<file path="src/rtl/store_rmw_unit_pkg.sv">
// Shared types and helpers for the store read-modify-write unit.
// Optional build macro understood by this slice: STORE_ERR_STATUS_EN.
package store_pkg;

  typedef enum logic [1:0] {
    SZ_WORD = 2'b00,
    SZ_HALF = 2'b01,
    SZ_BYTE = 2'b10,
    SZ_RSVD = 2'b11
  } store_size_t;

  typedef enum logic [2:0] {
    IDLE  = 3'd0,
    RD    = 3'd1,
    MERGE = 3'd2,
    WR    = 3'd3,
    ERR   = 3'd4,
    RESP  = 3'd5
  } store_state_t;

  // Low byte-address bits that must be zero for a word access.
  localparam logic [1:0] WORD_ALIGN_MASK = 2'b11;

  function automatic logic is_misaligned(input store_size_t size, input logic [1:0] lane);
    case (size)
      SZ_WORD: return (lane & WORD_ALIGN_MASK) != 2'b00;
      SZ_HALF: return lane[0];
      SZ_BYTE: return 1'b0;
      default: return 1'b1;
    endcase
  endfunction

endpackage

</file>
<file path="src/rtl/store_rmw_unit_if.sv">
// Request and memory-port bundle between the datapath, the store unit and data memory.
// Optional build macro understood by this slice: STORE_ERR_STATUS_EN (adds no signals here).
interface store_rmw_unit_if #(
  parameter int ADDR_W = 32
);
  // Request handshake: a request transfers on a rising edge where req_valid && req_ready;
  // req_size/req_addr/req_data only matter on that edge, and done (with misaligned on
  // rejection) pulses for exactly one cycle when the accepted request has finished.
  logic              req_valid;
  logic              req_ready;
  logic [1:0]        req_size;
  logic [ADDR_W-1:0] req_addr;
  logic [31:0]       req_data;
  logic              done;
  logic              misaligned;
  logic [ADDR_W-1:0] mem_addr;
  logic              mem_wr;
  logic [31:0]       mem_wdata;
  logic [31:0]       mem_rdata;

  modport slave (
    input  req_valid, req_size, req_addr, req_data, mem_rdata,
    output req_ready, done, misaligned, mem_addr, mem_wr, mem_wdata
  );

  modport master (
    output req_valid, req_size, req_addr, req_data, mem_rdata,
    input  req_ready, done, misaligned, mem_addr, mem_wr, mem_wdata
  );
endinterface

</file>
<file path="src/rtl/store_rmw_unit_lane_merge.sv">
// Replaces the addressed byte or half of a memory word with new store data (little-endian).
// Optional build macro understood by this slice: STORE_ERR_STATUS_EN (unused here).
module store_lane_merge
  import store_pkg::*;
(
  input  logic [31:0] old_word,
  input  logic [31:0] new_data,
  input  store_size_t size,
  input  logic [1:0]  lane,
  output logic [31:0] merged
);

  always_comb begin
    merged = old_word;
    case (size)
      SZ_WORD: merged = new_data;
      SZ_HALF: merged[{lane[1], 4'b0000} +: 16] = new_data[15:0];
      SZ_BYTE: merged[{lane, 3'b000} +: 8] = new_data[7:0];
      default: merged = old_word;
    endcase
  end

endmodule

</file>
<file path="src/rtl/store_rmw_unit.sv">
// Store responder: direct word writes, read-modify-write for sb/sh, rejection of misaligned stores.
// Optional build macro: STORE_ERR_STATUS_EN adds err_addr/err_sticky error status outputs.
module store_rmw_unit
  import store_pkg::*;
#(
  parameter int RD_LAT = 1,
  parameter int ADDR_W = 32
) (
  input  logic          clock,
  input  logic          reset,
  store_rmw_unit_if.slave bus,
  output store_state_t  dbg_state
`ifdef STORE_ERR_STATUS_EN
  ,
  output logic [ADDR_W-1:0] err_addr,
  output logic              err_sticky
`endif
);

  localparam logic [1:0] LAST_CNT = 2'(RD_LAT - 1);

  store_state_t      state_q, state_d;
  logic [1:0]        cnt_q, cnt_d;
  store_size_t       size_q, size_d;
  logic [ADDR_W-1:0] addr_q, addr_d;
  logic [31:0]       data_q, data_d;
  logic [31:0]       rdata_q, rdata_d;
  logic [31:0]       wdata_q, wdata_d;
  logic              mem_wr_q, mem_wr_d;
  logic              done_q, done_d;
  logic              mis_q, mis_d;
  logic              err_flag_q, err_flag_d;
  logic              ready_q, ready_d;
`ifdef STORE_ERR_STATUS_EN
  logic [ADDR_W-1:0] err_addr_q, err_addr_d;
  logic              err_sticky_q, err_sticky_d;
`endif

  store_size_t req_size_t;
  logic        req_mis;
  logic [31:0] merged;

  assign req_size_t = store_size_t'(bus.req_size);
  assign req_mis    = is_misaligned(req_size_t, bus.req_addr[1:0]);

  store_lane_merge u_lane_merge (
    .old_word (rdata_q),
    .new_data (data_q),
    .size     (size_q),
    .lane     (addr_q[1:0]),
    .merged   (merged)
  );

  always_comb begin
    state_d    = state_q;
    cnt_d      = cnt_q;
    size_d     = size_q;
    addr_d     = addr_q;
    data_d     = data_q;
    rdata_d    = rdata_q;
    wdata_d    = wdata_q;
    err_flag_d = err_flag_q;
    mem_wr_d   = 1'b0;
    done_d     = 1'b0;
    mis_d      = 1'b0;
`ifdef STORE_ERR_STATUS_EN
    err_addr_d   = err_addr_q;
    err_sticky_d = err_sticky_q;
`endif
    case (state_q)
      IDLE: begin
        if (bus.req_valid) begin
          size_d     = req_size_t;
          addr_d     = bus.req_addr;
          data_d     = bus.req_data;
          err_flag_d = req_mis;
          cnt_d      = 2'd0;
`ifdef STORE_ERR_STATUS_EN
          err_addr_d   = req_mis ? bus.req_addr : '0;
          err_sticky_d = req_mis;
`endif
          if (req_mis) begin
            state_d = ERR;
          end else if (req_size_t == SZ_WORD) begin
            // Full words skip the read; the write strobe rises with the WR state.
            wdata_d  = bus.req_data;
            mem_wr_d = 1'b1;
            state_d  = WR;
          end else begin
            state_d = RD;
          end
        end
      end
      RD: begin
        if (cnt_q == LAST_CNT) begin
          rdata_d = bus.mem_rdata;
          state_d = MERGE;
        end else begin
          cnt_d = cnt_q + 2'd1;
        end
      end
      MERGE: begin
        wdata_d  = merged;
        mem_wr_d = 1'b1;
        state_d  = WR;
      end
      WR: begin
        done_d  = 1'b1;
        mis_d   = err_flag_q;
        state_d = RESP;
      end
      ERR: begin
        done_d  = 1'b1;
        mis_d   = err_flag_q;
        state_d = RESP;
      end
      RESP: state_d = IDLE;
      default: state_d = IDLE;
    endcase
    ready_d = (state_d == IDLE);
  end

  always_ff @(posedge clock or posedge reset) begin
    if (reset) begin
      state_q    <= IDLE;
      cnt_q      <= 2'd0;
      size_q     <= SZ_WORD;
      addr_q     <= '0;
      data_q     <= 32'd0;
      rdata_q    <= 32'd0;
      wdata_q    <= 32'd0;
      mem_wr_q   <= 1'b0;
      done_q     <= 1'b0;
      mis_q      <= 1'b0;
      err_flag_q <= 1'b0;
      ready_q    <= 1'b1;
`ifdef STORE_ERR_STATUS_EN
      err_addr_q   <= '0;
      err_sticky_q <= 1'b0;
`endif
    end else begin
      state_q    <= state_d;
      cnt_q      <= cnt_d;
      size_q     <= size_d;
      addr_q     <= addr_d;
      data_q     <= data_d;
      rdata_q    <= rdata_d;
      wdata_q    <= wdata_d;
      mem_wr_q   <= mem_wr_d;
      done_q     <= done_d;
      mis_q      <= mis_d;
      err_flag_q <= err_flag_d;
      ready_q    <= ready_d;
`ifdef STORE_ERR_STATUS_EN
      err_addr_q   <= err_addr_d;
      err_sticky_q <= err_sticky_d;
`endif
    end
  end

  // The memory address follows the captured request and therefore holds through IDLE.
  assign bus.mem_addr   = {addr_q[ADDR_W-1:2], 2'b00};
  assign bus.mem_wr     = mem_wr_q;
  assign bus.mem_wdata  = wdata_q;
  assign bus.req_ready  = ready_q;
  assign bus.done       = done_q;
  assign bus.misaligned = mis_q;
  assign dbg_state      = state_q;
`ifdef STORE_ERR_STATUS_EN
  assign err_addr   = err_addr_q;
  assign err_sticky = err_sticky_q;
`endif

endmodule

</file>
<file path="src/flat_wrapper.sv">
// flat-port wrapper written by rule: the top's interface ports become plain ports
module store_rmw_unit_flat import store_pkg::*;
#(
  parameter int RD_LAT = 1,
  parameter int ADDR_W = 32
)
  (clock, reset, dbg_state, bus_req_valid, bus_req_size, bus_req_addr, bus_req_data, bus_mem_rdata, bus_req_ready, bus_done, bus_misaligned, bus_mem_addr, bus_mem_wr, bus_mem_wdata);
  store_rmw_unit_if #(.ADDR_W(ADDR_W)) bus_i ();
  input  logic clock;
  input  logic reset;
  output store_state_t dbg_state;
  input wire logic [$bits(bus_i.req_valid)-1:0] bus_req_valid;
  input wire logic [$bits(bus_i.req_size)-1:0] bus_req_size;
  input wire logic [$bits(bus_i.req_addr)-1:0] bus_req_addr;
  input wire logic [$bits(bus_i.req_data)-1:0] bus_req_data;
  input wire logic [$bits(bus_i.mem_rdata)-1:0] bus_mem_rdata;
  output wire logic [$bits(bus_i.req_ready)-1:0] bus_req_ready;
  output wire logic [$bits(bus_i.done)-1:0] bus_done;
  output wire logic [$bits(bus_i.misaligned)-1:0] bus_misaligned;
  output wire logic [$bits(bus_i.mem_addr)-1:0] bus_mem_addr;
  output wire logic [$bits(bus_i.mem_wr)-1:0] bus_mem_wr;
  output wire logic [$bits(bus_i.mem_wdata)-1:0] bus_mem_wdata;
  assign bus_i.req_valid = bus_req_valid;
  assign bus_i.req_size = bus_req_size;
  assign bus_i.req_addr = bus_req_addr;
  assign bus_i.req_data = bus_req_data;
  assign bus_i.mem_rdata = bus_mem_rdata;
  assign bus_req_ready = bus_i.req_ready;
  assign bus_done = bus_i.done;
  assign bus_misaligned = bus_i.misaligned;
  assign bus_mem_addr = bus_i.mem_addr;
  assign bus_mem_wr = bus_i.mem_wr;
  assign bus_mem_wdata = bus_i.mem_wdata;
  store_rmw_unit #(.RD_LAT(RD_LAT), .ADDR_W(ADDR_W)) u_core (.clock(clock), .reset(reset), .bus(bus_i), .dbg_state(dbg_state));
endmodule
</file>
<file path="config.mk">
export PLATFORM = ihp-sg13g2
export DESIGN_NAME = store_rmw_unit_flat
export DESIGN_NICKNAME = d
export VERILOG_FILES = /design/src/rtl/store_rmw_unit_pkg.sv /design/src/rtl/store_rmw_unit_if.sv /design/src/rtl/store_rmw_unit_lane_merge.sv /design/src/rtl/store_rmw_unit.sv /design/src/flat_wrapper.sv
export SDC_FILE = /design/constraint.sdc
export NUM_CORES = 1
export LEC_CHECK = 0
export ABC_CLOCK_PERIOD_IN_PS = 3500
export BUFFER_PORTS_ARGS = -buffer_cell sg13g2_buf_2
export CAP_MARGIN = 20
export CELL_PAD_IN_SITES_DETAIL_PLACEMENT = 1
export CELL_PAD_IN_SITES_GLOBAL_PLACEMENT = 2
export CORE_MARGIN = 22
export CORE_UTILIZATION = 37
export DETAILED_ROUTE_END_ITERATION = 8
export GPL_TIMING_DRIVEN = 0
export PLACE_DENSITY = 0.9
export SETUP_SLACK_MARGIN = 0.15
export SLEW_MARGIN = 5
export SYNTH_ARGS = -nofsm -noshare
export SYNTH_HDL_FRONTEND = slang
export SYNTH_SLANG_ARGS = --single-unit
</file>
<file path="constraint.sdc">
create_clock -name clock -period 3.5 [get_ports clock]
set_clock_uncertainty 0.2 [all_clocks]
set_input_delay 0.35 -clock clock [delete_from_list [all_inputs] [get_ports clock]]
set_output_delay 0.35 -clock clock [all_outputs]
set_load 0.01 [all_outputs]
</file>
After elaboration in Yosys (flattened, before gate mapping)
Index checks and enable logic that the tools add are counted.
{"block": "classes", "eq_ne": 12, "reduce_logical": 13, "n_addsub": 3, "mux": 22, "shift": 4}
{"operator": "32-bit 2-to-1 mux", "n": 3}
{"operator": "32-bit one-hot mux with 3 select lines", "n": 1}
{"operator": "32-bit bitwise mux", "n": 2}
{"operator": "32-bit one-hot mux with 2 select lines", "n": 1}
{"operator": "16-bit by 7-bit variable shift with 32-bit output, first input constant", "n": 1}
{"operator": "8-bit by 7-bit variable shift with 32-bit output, first input constant", "n": 1}
{"operator": "16-bit by 7-bit variable part select with 32-bit output", "n": 1}
{"operator": "8-bit by 7-bit variable part select with 32-bit output", "n": 1}
{"operator": "5-bit negator with 7-bit output", "n": 2}
{"operator": "3-bit one-hot mux with 4 select lines", "n": 1}
{"operator": "3-bit 2-to-1 mux", "n": 3}
{"operator": "3-bit by 2-bit equality test with 1-bit output, second input constant", "n": 2}
{"operator": "2-bit zero test", "n": 3}
{"operator": "3-bit zero test", "n": 2}
{"operator": "2-bit 2-to-1 mux", "n": 3}
{"operator": "2-bit inequality test, second input constant", "n": 3}
{"operator": "2-bit nonzero test", "n": 3}
{"operator": "1-bit 2-to-1 mux", "n": 5}
{"operator": "2-bit by 1-bit equality test with 1-bit output, second input constant", "n": 2}
{"operator": "2-bit equality test, second input constant", "n": 2}
{"operator": "2-bit one-hot mux with 2 select lines", "n": 1}
{"operator": "2-bit AND reduction", "n": 2}
{"operator": "4-bit AND reduction", "n": 1}
{"operator": "3-bit by 1-bit equality test with 1-bit output, second input constant", "n": 1}
{"operator": "7 further kinds", "n": 7}
{"block": "totals", "regBits": 140, "in_bits": 101, "word_cells": 66, "output_inout_bits": 71}

Logic depth before layout (Yosys ltp)
Gate-level depths: netlist of run 1.
{"block": "depth", "ltp_word": 6, "depth_mapped": 9, "depth_no_buf": 6}

By module
Synthesis of run 1 repeated with hierarchy kept, for this count alone.
{"block": "unflattened", "cells_unflattened": 499, "hier_area_um2": 11974.4}
{"mod": "store_rmw_unit", "n_inst": 1, "area_each_um2": 10746.6, "seq_area_each_um2": 6858.4, "cells_each": 397}
{"mod": "store_lane_merge", "n_inst": 1, "area_each_um2": 1227.7, "seq_area_each_um2": 0.0, "cells_each": 102}

Worst setup path before layout of run 1
Ideal clock, no wire load.
{"block": "synth_timing", "kind": "input -> register", "start": "input bus_req_size[0]", "end": "register u_core.wdata_q[10] (netlist: u_core.bus.mem_wdata[10])", "path_stages": 8, "required_ns": 3.174, "path_slack_ns": 2.096, "arrival_time_ns": 1.077, "setup_ns": 0.126, "n_path_buf": 3, "path_cell_list": "nor4_1 > and4_1 > buf_4 > nor2_2 > buf_8 > buf_8 > a22oi_1 > o21ai_1"}
{"block": "synth_between", "elab_chain_cells": 4, "elab_cells_between_ends": 7, "cone_classes": "eq/ne: 4; mux: 1; reduce/logical: 2"}
{"element": "start: declaration", "line_no": "flat_wrapper.sv:13", "rtl": "input wire logic [$bits(bus_i.req_size)-1:0] bus_req_size;"}
{"element": "2-bit equality test, or another cell as far along", "line_no": "store_rmw_unit_pkg.sv:25", "rtl": "case (size)"}
{"element": "1-bit one-hot mux with 3 select lines", "line_no": "store_rmw_unit_pkg.sv:25"}
{"element": "2-bit inequality test (no line)"}
{"element": "4-bit AND reduction (no line) *"}
{"element": "end signal: assignment", "line_no": "store_rmw_unit.sv:148", "rtl": "wdata_q <= wdata_d;"}
{"element": "end: declaration", "line_no": "store_rmw_unit.sv:28", "rtl": "logic [31:0] wdata_q, wdata_d;"}
Mark *: on every way between the ends. The rest lies on a longest branch, timed or not.
A chain may end at the register's enable or synchronous reset.

Worst setup path in the final report of run 1
{"block": "layout_timing", "start": "register u_core.state_q[2] (netlist: u_core.dbg_state[2])", "end": "register u_core.addr_q[15]"}
{"block": "layout_between", "elab_chain_cells": 2}
{"element": "start: declaration", "line_no": "store_rmw_unit.sv:22", "rtl": "store_state_t state_q, state_d;"}
{"element": "start signal: assignment", "line_no": "store_rmw_unit.sv:142", "rtl": "state_q <= state_d;"}
{"element": "3-bit zero test", "line_no": "store_rmw_unit.sv:70", "rtl": "case (state_q)"}
{"element": "2-bit AND reduction (no line)"}
{"element": "end signal: assignment", "line_no": "store_rmw_unit.sv:145", "rtl": "addr_q <= addr_d;"}
{"element": "end: declaration", "line_no": "store_rmw_unit.sv:25", "rtl": "logic [ADDR_W-1:0] addr_q, addr_d;"}
No other way between the ends.

==> results of run 1 <==
==> cells in the mapped netlist <==
cell type,count
a21oi_1,35
o21ai_1,49
and4_1,1
buf_2,13
nand2b_1,9
inv_2,2
buf_16,1
mux2_2,1
inv_4,1
nand3_1,10
a22oi_1,28
nor4_1,1
dfrbpq_1,140
and2_1,3
a221oi_1,17
mux2_1,94
nor2_1,27
nor2b_1,10
buf_8,8
a21o_1,6
nor3_1,5
buf_1,38
nor2_2,3
buf_4,12
a21oi_2,2
nand2_1,43
or2_2,1
tielo,1
nand4_1,1
inv_1,30
nand3b_1,2
==> layout make-up <==
class	count	area, um2
fillers	2007	14800
flip-flops and latches	140	6860
multi-input cells	348	4090
repair buffers	325	3560
clock buffers	49	1500
plain buffers	72	802
inverters	33	189
clock inverters	12	65.3
tie cells	2	14.5
==> per-layer routing <==
metal   share of wire, %  up-vias  wire length [um]
Metal5                 0        -                 0
Metal2                52     2841             17900
Metal1                 -     2922                 -
Metal4               2.1        0               730
Metal3                46       84             16100
==> power groups by stage <==
stage	clock network [W]	logic, W	registers [W]
floorplan	0	0.00151	0.00352
global placement	0	0.00221	0.00360
detailed placement	0	0.00236	0.00358
CTS	0.00197	0.00244	0.00357
global route	0.00206	0.00268	0.00365
finish	0.00197	0.00246	0.00358
==> logic make-up (layout without fill, tap and decap cells) <==
group           count (synthesis)  in the layout  synth area share [%]
flops                         140            140                  57.4
buf+inv                       105            491                  8.29
simple gates                  116            116                  7.94
other cells                     1              2                0.0607
mux                            95             95                  14.4
compound gates                137            137                  11.9
==> layout by cell type, fill, tap and decap left out, drive strengths merged, types with 3 or more instances in the layout <==
cell type | netlist | layout
a21o | 6 | 6
nand2b | 9 | 9
nor2 | 30 | 30
buf | 72 | 347
a22oi | 28 | 28
dlygate4sd3 | 0 | 99
nand3 | 10 | 10
nor2b | 10 | 10
and2 | 3 | 3
o21ai | 49 | 49
mux2 | 95 | 95
inv | 33 | 45
dfrbpq | 140 | 140
nor3 | 5 | 5
a21oi | 37 | 37
nand2 | 43 | 43
a221oi | 17 | 17
==> sequential cells by signal (all words and copies together), names as in the netlist <==
register	flops
u_core.bus.misaligned	1
u_core.dbg_state	3
u_core.err_flag_q	1
u_core.bus.mem_wdata	32
u_core.data_q	32
u_core.addr_q	32
u_core.bus.done	1
u_core.cnt_q	2
u_core.size_q	2
u_core.bus.mem_wr	1
u_core.bus.req_ready	1
u_core.rdata_q	32
==> worst max-delay path, stage by stage (launching register included) <==
cell      delay (ps)
dfrbpq_1         220
buf_16           100
buf_1            140
nor2_2            90
nand3_1           90
buf_1            130
buf_4            120
buf_1            290
buf_4            210
buf_1            230
mux2_1           230
==> stage by stage <==
step	cell area [um2]	setup TNS, ps
final	17100	0
after global routing	17100	0
after CTS	17100	0
after detailed placement	13900	0
after global placement	13500	-90020
after floorplan	12000	0
==> worst paths after layout <==
| kind | depth (start not counted) | to | slack [ps] | from |
|---|---|---|---|---|
| setup / recovery | 10 | u_core.addr_q[15]$_DFFE_PP0P_ | 1310 | u_core.dbg_state[2]$_DFF_PP0_ |
| hold / removal | 1 | u_core.bus.misaligned$_DFF_PP0_ | 80 | u_core.err_flag_q$_DFFE_PP0P_ |
| setup reg to reg | 10 | u_core.addr_q[15]$_DFFE_PP0P_ | 1310 | u_core.dbg_state[2]$_DFF_PP0_ |
| hold reg to reg | 1 | u_core.bus.misaligned$_DFF_PP0_ | 80 | u_core.err_flag_q$_DFFE_PP0P_ |
| max in group asynchronous | 6 | u_core.bus.mem_wdata[25]$_DFFE_PP0P_ | 2090 | reset |
| min in group asynchronous | 3 | u_core.rdata_q[29]$_DFFE_PP0P_ | 230 | reset |
==> flow_metrics.env, run 1 <==
export IMPL_whs_ps=77.2
export IMPL_drive_above_1_share_pct=26.7
export IMPL_worstPathRequired_ps=3540
export IMPL_cts_made_buffers=49
export IMPL_boundaryPins=172
export IMPL_postRouteAntennaNets=0
export IMPL_syn_area_um2=11900
export IMPL_die_w_um=224
export IMPL_avgRoutedWirePerCell_um=35.4
export IMPL_power_switching_w=0.00214
export IMPL_core_area_um2=31900
export IMPL_gp_congestion=0.589
export IMPL_intPower_w=0.00587
export IMPL_clockBufferDepth=3
export IMPL_grt_usage_pct=9.19
export IMPL_wl_mm=34.7
export IMPL_synth_area_leaders="dfrbpq_1 (57%), mux2_1 (14%), o21ai_1 (3.7%)"
export IMPL_critPathArrivalTime_ps=2230
export IMPL_yosysSeqAreaShare_pct=57.4
export IMPL_numClockSinks=140
export IMPL_avgSynthCellArea_um2=20.1
export IMPL_use_metal2_pct=22.6
export IMPL_grt_pass1_wl_mm=51.5
export IMPL_violations="fanout limit"
export IMPL_synth_top_area_cell="dfrbpq_1"
export IMPL_dp_hpwl_mm=25.2
export IMPL_vias=5847
export IMPL_clkTransAtPathRegs_ps=30
export IMPL_pre_cts_ws_ps=1370
export IMPL_cts_setup_buffers=0
export IMPL_worst_setup_path_type="reg2reg"
export IMPL_switching_share_pct=26.7
export IMPL_syn_inst=594
export IMPL_layout_cells_non_filler=981
export IMPL_grt_metal3_usage_pct=15.0
export IMPL_metal4_usage_pct=0.0612
export IMPL_grt_max_degree=17
export IMPL_drc=0
export IMPL_hold_viol_final=0
export IMPL_cts_hold_buffers=99
export IMPL_power_density_nw_per_um2=469
export IMPL_clkPwrFrac_pct=24.6
export IMPL_total_power_w=0.00801
export IMPL_maxSlewViolCount=0
export IMPL_grt_pass1_vias=6497
export IMPL_placementRows=47
export IMPL_worstMarginPinSlew_ps=351
export IMPL_finalWorstSetupSlack_ps=1310
export IMPL_p_leak_nw=992
export IMPL_maxSlewHeadroom_pct=86.0
export IMPL_max_cap_violations=0
export IMPL_viasPerCell=5.96
export IMPL_p_seq_share_pct=44.7
export IMPL_drtIter0Drc=282
export IMPL_min_period_ps=2190
export IMPL_ys_ff_latch=140
export IMPL_drtPass1Iterations=4
export IMPL_clk_latency_ps=370
export IMPL_syn_to_final_growth_pct=43.0
export IMPL_cts_max_level=5
export IMPL_drv_fanout=1
export IMPL_die_area_um2=50000
export IMPL_yosys_area_top_type_share_pct=57.4
export IMPL_finish_utilization_pct=53.6
export IMPL_grt_setup_unrepaired="false"
export IMPL_start_util_pct=37.5
export IMPL_place_inst=821
export IMPL_synth_cell_types=31
export IMPL_port_buffers=169
export IMPL_root_buffer="buf_8"
export IMPL_ir_drop_uv=7240
export IMPL_gr_total_overflow=0
export IMPL_pwr_share_comb_pct=30.7
export IMPL_min_path_type="reg2reg"
export IMPL_setup_violations=0
export IMPL_die_h_um=224
export IMPL_ctsResizeCount=0
export IMPL_top_usage_layer="Metal2"
export IMPL_critPathCaptureType="flip-flop"
export IMPL_status="finished, violations left"
export IMPL_ys_warn_count=1
export IMPL_diodes=0
export IMPL_tap_cells=0
export IMPL_crit_fanout=8
export IMPL_fmax_ghz=0.457
export IMPL_antenna_found_initial=0
export IMPL_cts_tree="done"
export IMPL_final_nets=1072
export IMPL_finalCritPeriodShare_pct=62.5
export IMPL_cp_start_kind="flip-flop"
No activity file was read; power rests on OpenSTA's default activity.
==> inputs of run 2 (changes only) <==
Settings changed: ABC_CLOCK_PERIOD_IN_PS 3500 to 2050.
Clock period 3.5 ns to 2.05 ns, I/O delays scaled along.
==> run 2 against run 1 <==
  * The flow still finishes with violations (fanout limit)
  * Flip-flop and latch count is the same
  * Highest routed layer is now Metal5
  * Wire length rose by 1.2%
  * Design area up 0.46%
  * First-iteration DRC count grew 14%
==> flow_metrics.env, run 2 (same netlist as run 1, synthesis figures left out) <==
export IMPL_worstPathRequired_ps=2060
export IMPL_drtPass1Iterations=4
export IMPL_numClockSinks=140
export IMPL_die_area_um2=50000
export IMPL_dp_hpwl_mm=25.2
export IMPL_die_w_um=224
export IMPL_wl_mm=35.1
export IMPL_grt_setup_unrepaired="true"
export IMPL_layout_common_cells="buf_2 (190), dfrbpq_1 (140), dlygate4sd3_1 (99)"
export IMPL_grt_usage_pct=9.34
export IMPL_maxSlewHeadroom_pct=87.0
export IMPL_p_leak_nw=996
export IMPL_worst_setup_path_type="reg2reg"
export IMPL_drtIter0Drc=322
export IMPL_die_h_um=224
export IMPL_whs_ps=78.8
export IMPL_postRouteAntennaNets=0
export IMPL_metal3WireLength_mm=15.6
export IMPL_clockBufferDepth=3
export IMPL_cts_tree="done"
export IMPL_min_path_type="reg2reg"
export IMPL_critPathArrivalTime_ps=1820
export IMPL_grt_pass1_vias=6594
export IMPL_wl_metal4_mm=1.13
export IMPL_power_density_nw_per_um2=800
export IMPL_diodes=0
export IMPL_hold_viol_final=0
export IMPL_crit_fanout=8
export IMPL_drc=0
export IMPL_maxSlewViolCount=0
export IMPL_viasPerCell=6.08
export IMPL_syn_to_final_growth_pct=43.7
export IMPL_cp_start_kind="flip-flop"
export IMPL_final_nets=1075
export IMPL_core_area_um2=31900
export IMPL_vias=5980
export IMPL_avgRoutedWirePerCell_um=35.7
export IMPL_crit_buf_inv=6
export IMPL_layout_cells_non_filler=984
export IMPL_cts_made_buffers=49
export IMPL_gr_total_overflow=0
export IMPL_wl_metal2_mm=18.4
export IMPL_placementRows=47
export IMPL_worstMarginPinSlew_ps=326
export IMPL_drive_above_1_share_pct=27.8
export IMPL_grt_pass1_wl_mm=52.1
export IMPL_max_cap_violations=0
export IMPL_final_common_cell="buf_2"
export IMPL_finalCritPeriodShare_pct=88.3
export IMPL_ir_drop_uv=11500
export IMPL_drv_fanout=1
export IMPL_critPathTopFamily="buffers and inverters"
export IMPL_multi_input_area_um2=4090
export IMPL_finalWorstSetupSlack_ps=240
export IMPL_antenna_found_initial=0
export IMPL_clkTransAtPathRegs_ps=20
export IMPL_port_buffers=169
export IMPL_gp_congestion=0.584
export IMPL_cp_slowest_cell="dfrbpq_1"
export IMPL_status="finished, violations left"
export IMPL_critPathCaptureType="flip-flop"
export IMPL_setup_violations=0
export IMPL_worstPathCellList="buf_4, buf_1, nor2_1, buf_2, buf_1, buf_4, buf_2, a21oi_1, mux2_1, a221oi_1"
export IMPL_seq_area_um2=6860
export IMPL_fmax_ghz=0.552
export IMPL_tns_ps=0
export IMPL_violations="fanout limit"
export IMPL_boundaryPins=172
export IMPL_cts_max_level=5
export IMPL_clk_latency_ps=370
export IMPL_place_inst=822
export IMPL_pre_cts_ws_ps=-95.5
export IMPL_root_buffer="buf_8"
export IMPL_nFillCells=1968
export IMPL_cp_slowest_stage_delay_ps=170
export IMPL_tap_cells=0
export IMPL_min_period_ps=1810
export IMPL_grt_max_degree=17
export IMPL_start_util_pct=37.5
run 2: cell types whose count changed in the layout (fill, tap and decap cells not counted):
cell	before	now
buf_4	12	13
inv_1	42	41
buf_8	41	43
buf_1	95	87
inv_2	2	3
buf_2	182	190
run 2: worst paths after layout:
kind | from | end | slack, ps | cells past startpoint
max in group asynchronous | reset | u_core.bus.mem_wdata[21]$_DFFE_PP0P_ | 800 | 6
worst min-delay path | u_core.err_flag_q$_DFFE_PP0P_ | u_core.bus.misaligned$_DFF_PP0_ | 80 | 1
worst max-delay path | u_core.size_q[1]$_DFFE_PP0P_ | u_core.bus.mem_wdata[21]$_DFFE_PP0P_ | 240 | 10
worst min register to register | u_core.err_flag_q$_DFFE_PP0P_ | u_core.bus.misaligned$_DFF_PP0_ | 80 | 1
worst max register to register | u_core.size_q[1]$_DFFE_PP0P_ | u_core.bus.mem_wdata[21]$_DFFE_PP0P_ | 240 | 10
min in group asynchronous | reset | u_core.rdata_q[11]$_DFFE_PP0P_ | 220 | 4
run 2: per-stage QoR:
step | area (um2) | total power, W | util (%)
global placement | 13500 | 0.00989 | 42.3
CTS | 17200 | 0.0137 | 53.8
floorplan | 12000 | 0.00856 | -
detailed placement | 13900 | 0.0102 | 43.6
global route | 17200 | 0.0144 | 53.8
finish | 17200 | 0.0137 | 53.8
run 2: layer usage:
metal | global-route usage (%) | part of all wire (%) | vias up
Metal5 | 0 | 0.0057 | -
Metal2 | 23.4 | 52 | 2894
Metal1 | - | - | 2932
Metal3 | 14.7 | 44 | 152
Metal4 | 0.227 | 3.2 | 2
run 2: area by class of cell:
class                   instances  area share, %
tie cells                       2         0.0845
clock inverters                12          0.380
repair buffers                328           21.2
clock buffers                  49           8.76
flip-flops and latches        140           39.9
inverters                      33           1.11
plain buffers                  72           4.67
multi-input cells             348           23.8
run 2: repair_timing:
action                     in CTS  in global routing
setup buffers                   2                  0
cloned                          0                  0
hold buffers                   99                  0
hold endpoints to repair      136                  0
setup endpoints to repair      42                 39
pin swaps                       1                  0
gates resized for setup         5                  5
run 2: report_power, final:
group / internal, W / switching, W
combinational: 0.00218 / 0.00210
clock: 0.00233 / 0.00101
sequential: 0.00556 / 0.000555
==> inputs of run 3 (changes only) <==
Settings changed: ABC_AREA set to 1, CORE_UTILIZATION 37 to 35, PLACE_DENSITY 0.9 to 0.89, SETUP_SLACK_MARGIN 0.15 to 0.05.
==> run 3 against run 2 <==
  * The flow still finishes with violations (fanout limit)
  * Total power shrank 3.4%
  * Fmax is 0.17% higher
  * Wire length grew 7.2%
  * Clock power barely moved
  * Area after synthesis up 7.6%
  * Worst hold slack got worse by 17 ps
  * Non-clock buffer count stayed put
  * Flip-flop and latch count did not move
  * Global-route usage fell by 0.19 points
  * Count of clock-buffer cells in the layout unchanged
  * Register-to-register slack better by 90 ps
  * Die area rose by 11%
  * Largest cell class unchanged
  * Highest routed layer unchanged
==> flow_metrics.env, run 3 <==
export IMPL_core_area_um2=36200
export IMPL_finish_utilization_pct=49.7
export IMPL_worstPathCellList="dlygate4sd3_1, buf_2, inv_1, nand2_1, nand2_1, nor2_1, nand3_1, nand2_2, buf_8, buf_1, nand2_1, nor2b_1, nor2b_1"
export IMPL_drive_above_1_share_pct=22.5
export IMPL_dp_hpwl_mm=28.6
export IMPL_worstPathRequired_ps=2100
export IMPL_final_nets=1293
export IMPL_antenna_found_initial=0
export IMPL_wl_mm=37.7
export IMPL_cp_start_kind="primary input"
export IMPL_critPathTopFamily="buffers and inverters"
export IMPL_cts_max_level=5
export IMPL_clk_latency_ps=370
export IMPL_reg2regPathDepth=10
export IMPL_ys_ff_latch=140
export IMPL_gp_congestion=0.547
export IMPL_tap_cells=0
export IMPL_boundaryPins=172
export IMPL_layout_common_cells="buf_2 (187), nand2_1 (183), dfrbpq_1 (140)"
export IMPL_synth_cell_types=23
export IMPL_fmax_ghz=0.553
export IMPL_diodes=0
export IMPL_drc=0
export IMPL_synth_most_common_cell="nand2_1"
export IMPL_cp_slowest_cell="dlygate4sd3_1"
export IMPL_cts_tree="done"
export IMPL_finalCritPeriodShare_pct=88.2
export IMPL_critPathArrivalTime_ps=1860
export IMPL_worstMarginPinSlew_ps=377
export IMPL_min_period_ps=1810
export IMPL_drv_fanout=1
export IMPL_maxSlewViolCount=0
export IMPL_syn_inst=814
export IMPL_max_cap_violations=0
export IMPL_ir_drop_uv=13700
export IMPL_status="finished, violations left"
export IMPL_synth_area_leaders="dfrbpq_1 (53%), nand2_1 (10%), mux2_1 (6.9%)"
export IMPL_viasPerCell=5.42
export IMPL_crit_path_frequent_cell="nand2_1"
export IMPL_cts_made_buffers=49
export IMPL_reg2reg_from="u_core.dbg_state[1]$_DFF_PP0_"
export IMPL_grt_usage_pct=9.15
export IMPL_nFillCells=2423
export IMPL_grt_pass1_wl_mm=56.0
export IMPL_drtPass1Iterations=4
export IMPL_hold_viol_final=0
export IMPL_drtIter0Drc=277
export IMPL_r2r_end="u_core.bus.mem_wdata[0]$_DFFE_PP0P_"
export IMPL_start_util_pct=35.5
export IMPL_yosys_area_top_type_share_pct=53.4
export IMPL_placementRows=50
export IMPL_gr_total_overflow=0
export IMPL_yosysSeqAreaShare_pct=53.4
export IMPL_clkTransAtPathRegs_ps=30
export IMPL_critPathCaptureType="flip-flop"
export IMPL_die_area_um2=55500
export IMPL_avgRoutedWirePerCell_um=31.4
export IMPL_crit_buf_inv=5
export IMPL_final_common_cell="buf_2"
export IMPL_grt_setup_unrepaired="false"
export IMPL_ff2ff_setup_slack_ps=330
export IMPL_numClockSinks=140
export IMPL_power_density_nw_per_um2=737
export IMPL_synth_top_area_cell="dfrbpq_1"
export IMPL_port_buffers=169
export IMPL_worst_setup_path_type="in2reg"
export IMPL_netlist_top_cells_count="nand2_1 (183), dfrbpq_1 (140), inv_1 (71)"
export IMPL_setup_violations=0
export IMPL_min_path_type="in2async"
export IMPL_syn_area_um2=12900
export IMPL_grt_max_degree=17
export IMPL_p_leak_nw=1170
export IMPL_synth_flop_cell="dfrbpq_1"
export IMPL_ys_warn_count=1
export IMPL_clockBufferDepth=3
export IMPL_violations="fanout limit"
export IMPL_avgSynthCellArea_um2=15.8
export IMPL_root_buffer="buf_8"
export IMPL_grt_pass1_vias=7331
export IMPL_maxSlewHeadroom_pct=85.0
export IMPL_cp_slowest_stage_delay_ps=360
export IMPL_die_h_um=236
export IMPL_die_w_um=236
export IMPL_vias=6514
export IMPL_syn_to_final_growth_pct=40.0
export IMPL_crit_fanout=8
export IMPL_whs_ps=62.2
export IMPL_postRouteAntennaNets=0
[run 3: changes by cell type in the layout (fill, tap and decap cells not counted), moves of 28 or more]
| cell | before | now |
|---|---|---|
| nand3_1 | 10 | 44 |
| nor2_1 | 27 | 65 |
| nand2_1 | 43 | 183 |
| mux2_1 | 94 | 49 |
| nor2b_1 | 10 | 53 |
| a22oi_1 | 28 | 0 |
| inv_1 | 41 | 82 |
[run 3: metal layers]
layer | share of wire [%] | vias to the layer above | wire length (um) | GRT usage, %
Metal1 | - | 3426 | - | -
Metal2 | 52 | 3001 | 19400 | 22.5
Metal3 | 46 | 85 | 17300 | 14.9
Metal4 | 2.6 | 2 | 968 | 0
Metal5 | 0.034 | - | 13 | 0
[run 3: cells by family (layout without fill, tap and decap cells)]
family / after synthesis / after routing / synth area share (%)
AO/OA/AOI/OAI: 84 / 84 / 5.97
buffers and inverters: 147 / 534 / 8.72
flip-flops: 140 / 140 / 53.4
multiplexers: 49 / 49 / 6.92
other: 1 / 2 / 0.0565
AND/OR/NAND/NOR: 393 / 393 / 25.0
[run 3: cell type report]
cell class,instances,area (um2),share of cell area [%]
Tie cell,2,14.5,0.0807
Inverter,73,403,2.24
Clock buffer,49,1500,8.36
Multi-Input combinational cell,526,4870,27.0
Clock inverter,12,65.3,0.363
Buffer,74,720,4.00
Sequential cell,140,6860,38.1
Timing Repair Buffer,326,3560,19.8
[run 3: repair_timing]
item,in CTS,in global routing
hold endpoints to repair,131,0
setup buffers,0,0
endpoints found under the setup margin,0,3
gates resized for setup,0,1
hold buffers,98,0
[run 3: worst max-delay path by stage]
stage	start	endpoint	slack, ps	cells after the start
3_3_place_gp	reset	u_core.addr_q[12]$_DFFE_PP0P_	-440	2
2_1_floorplan	reset	u_core.addr_q[0]$_DFFE_PP0P_	220	1
6_report	bus_req_size[1]	u_core.bus.mem_wdata[20]$_DFFE_PP0P_	240	13
3_5_place_dp	u_core.dbg_state[2]$_DFF_PP0_	u_core.rdata_q[18]$_DFFE_PP0P_	200	12
4_1_cts	u_core.dbg_state[2]$_DFF_PP0_	u_core.rdata_q[18]$_DFFE_PP0P_	170	12
5_1_grt	bus_req_size[1]	u_core.bus.mem_wdata[20]$_DFFE_PP0P_	120	13
[run 3: through the flow]
step	power (W)	worst slack (ps)	instance area, um2	cells	setup TNS (ps)
detailed placement	0.00978	198	14800	1043	0
floorplan	0.00821	216	12900	815	0
finish	0.0133	243	18000	1202	0
CTS	0.0133	173	18000	1202	0
global placement	0.00954	-438	14400	984	-52200
global route	0.0140	118	18000	1202	0
[run 3: where the power goes]
part | switching (W) | internal (W)
clock network | 0.00104 | 0.00233
registers | 0.000400 | 0.00549
logic | 0.00218 | 0.00182
[run 3: tightest hold or removal path, delay by kind of cell]
| kind | cells | cell delay [ps] |
|---|---|---|
| buf+inv | 3 | 290 |
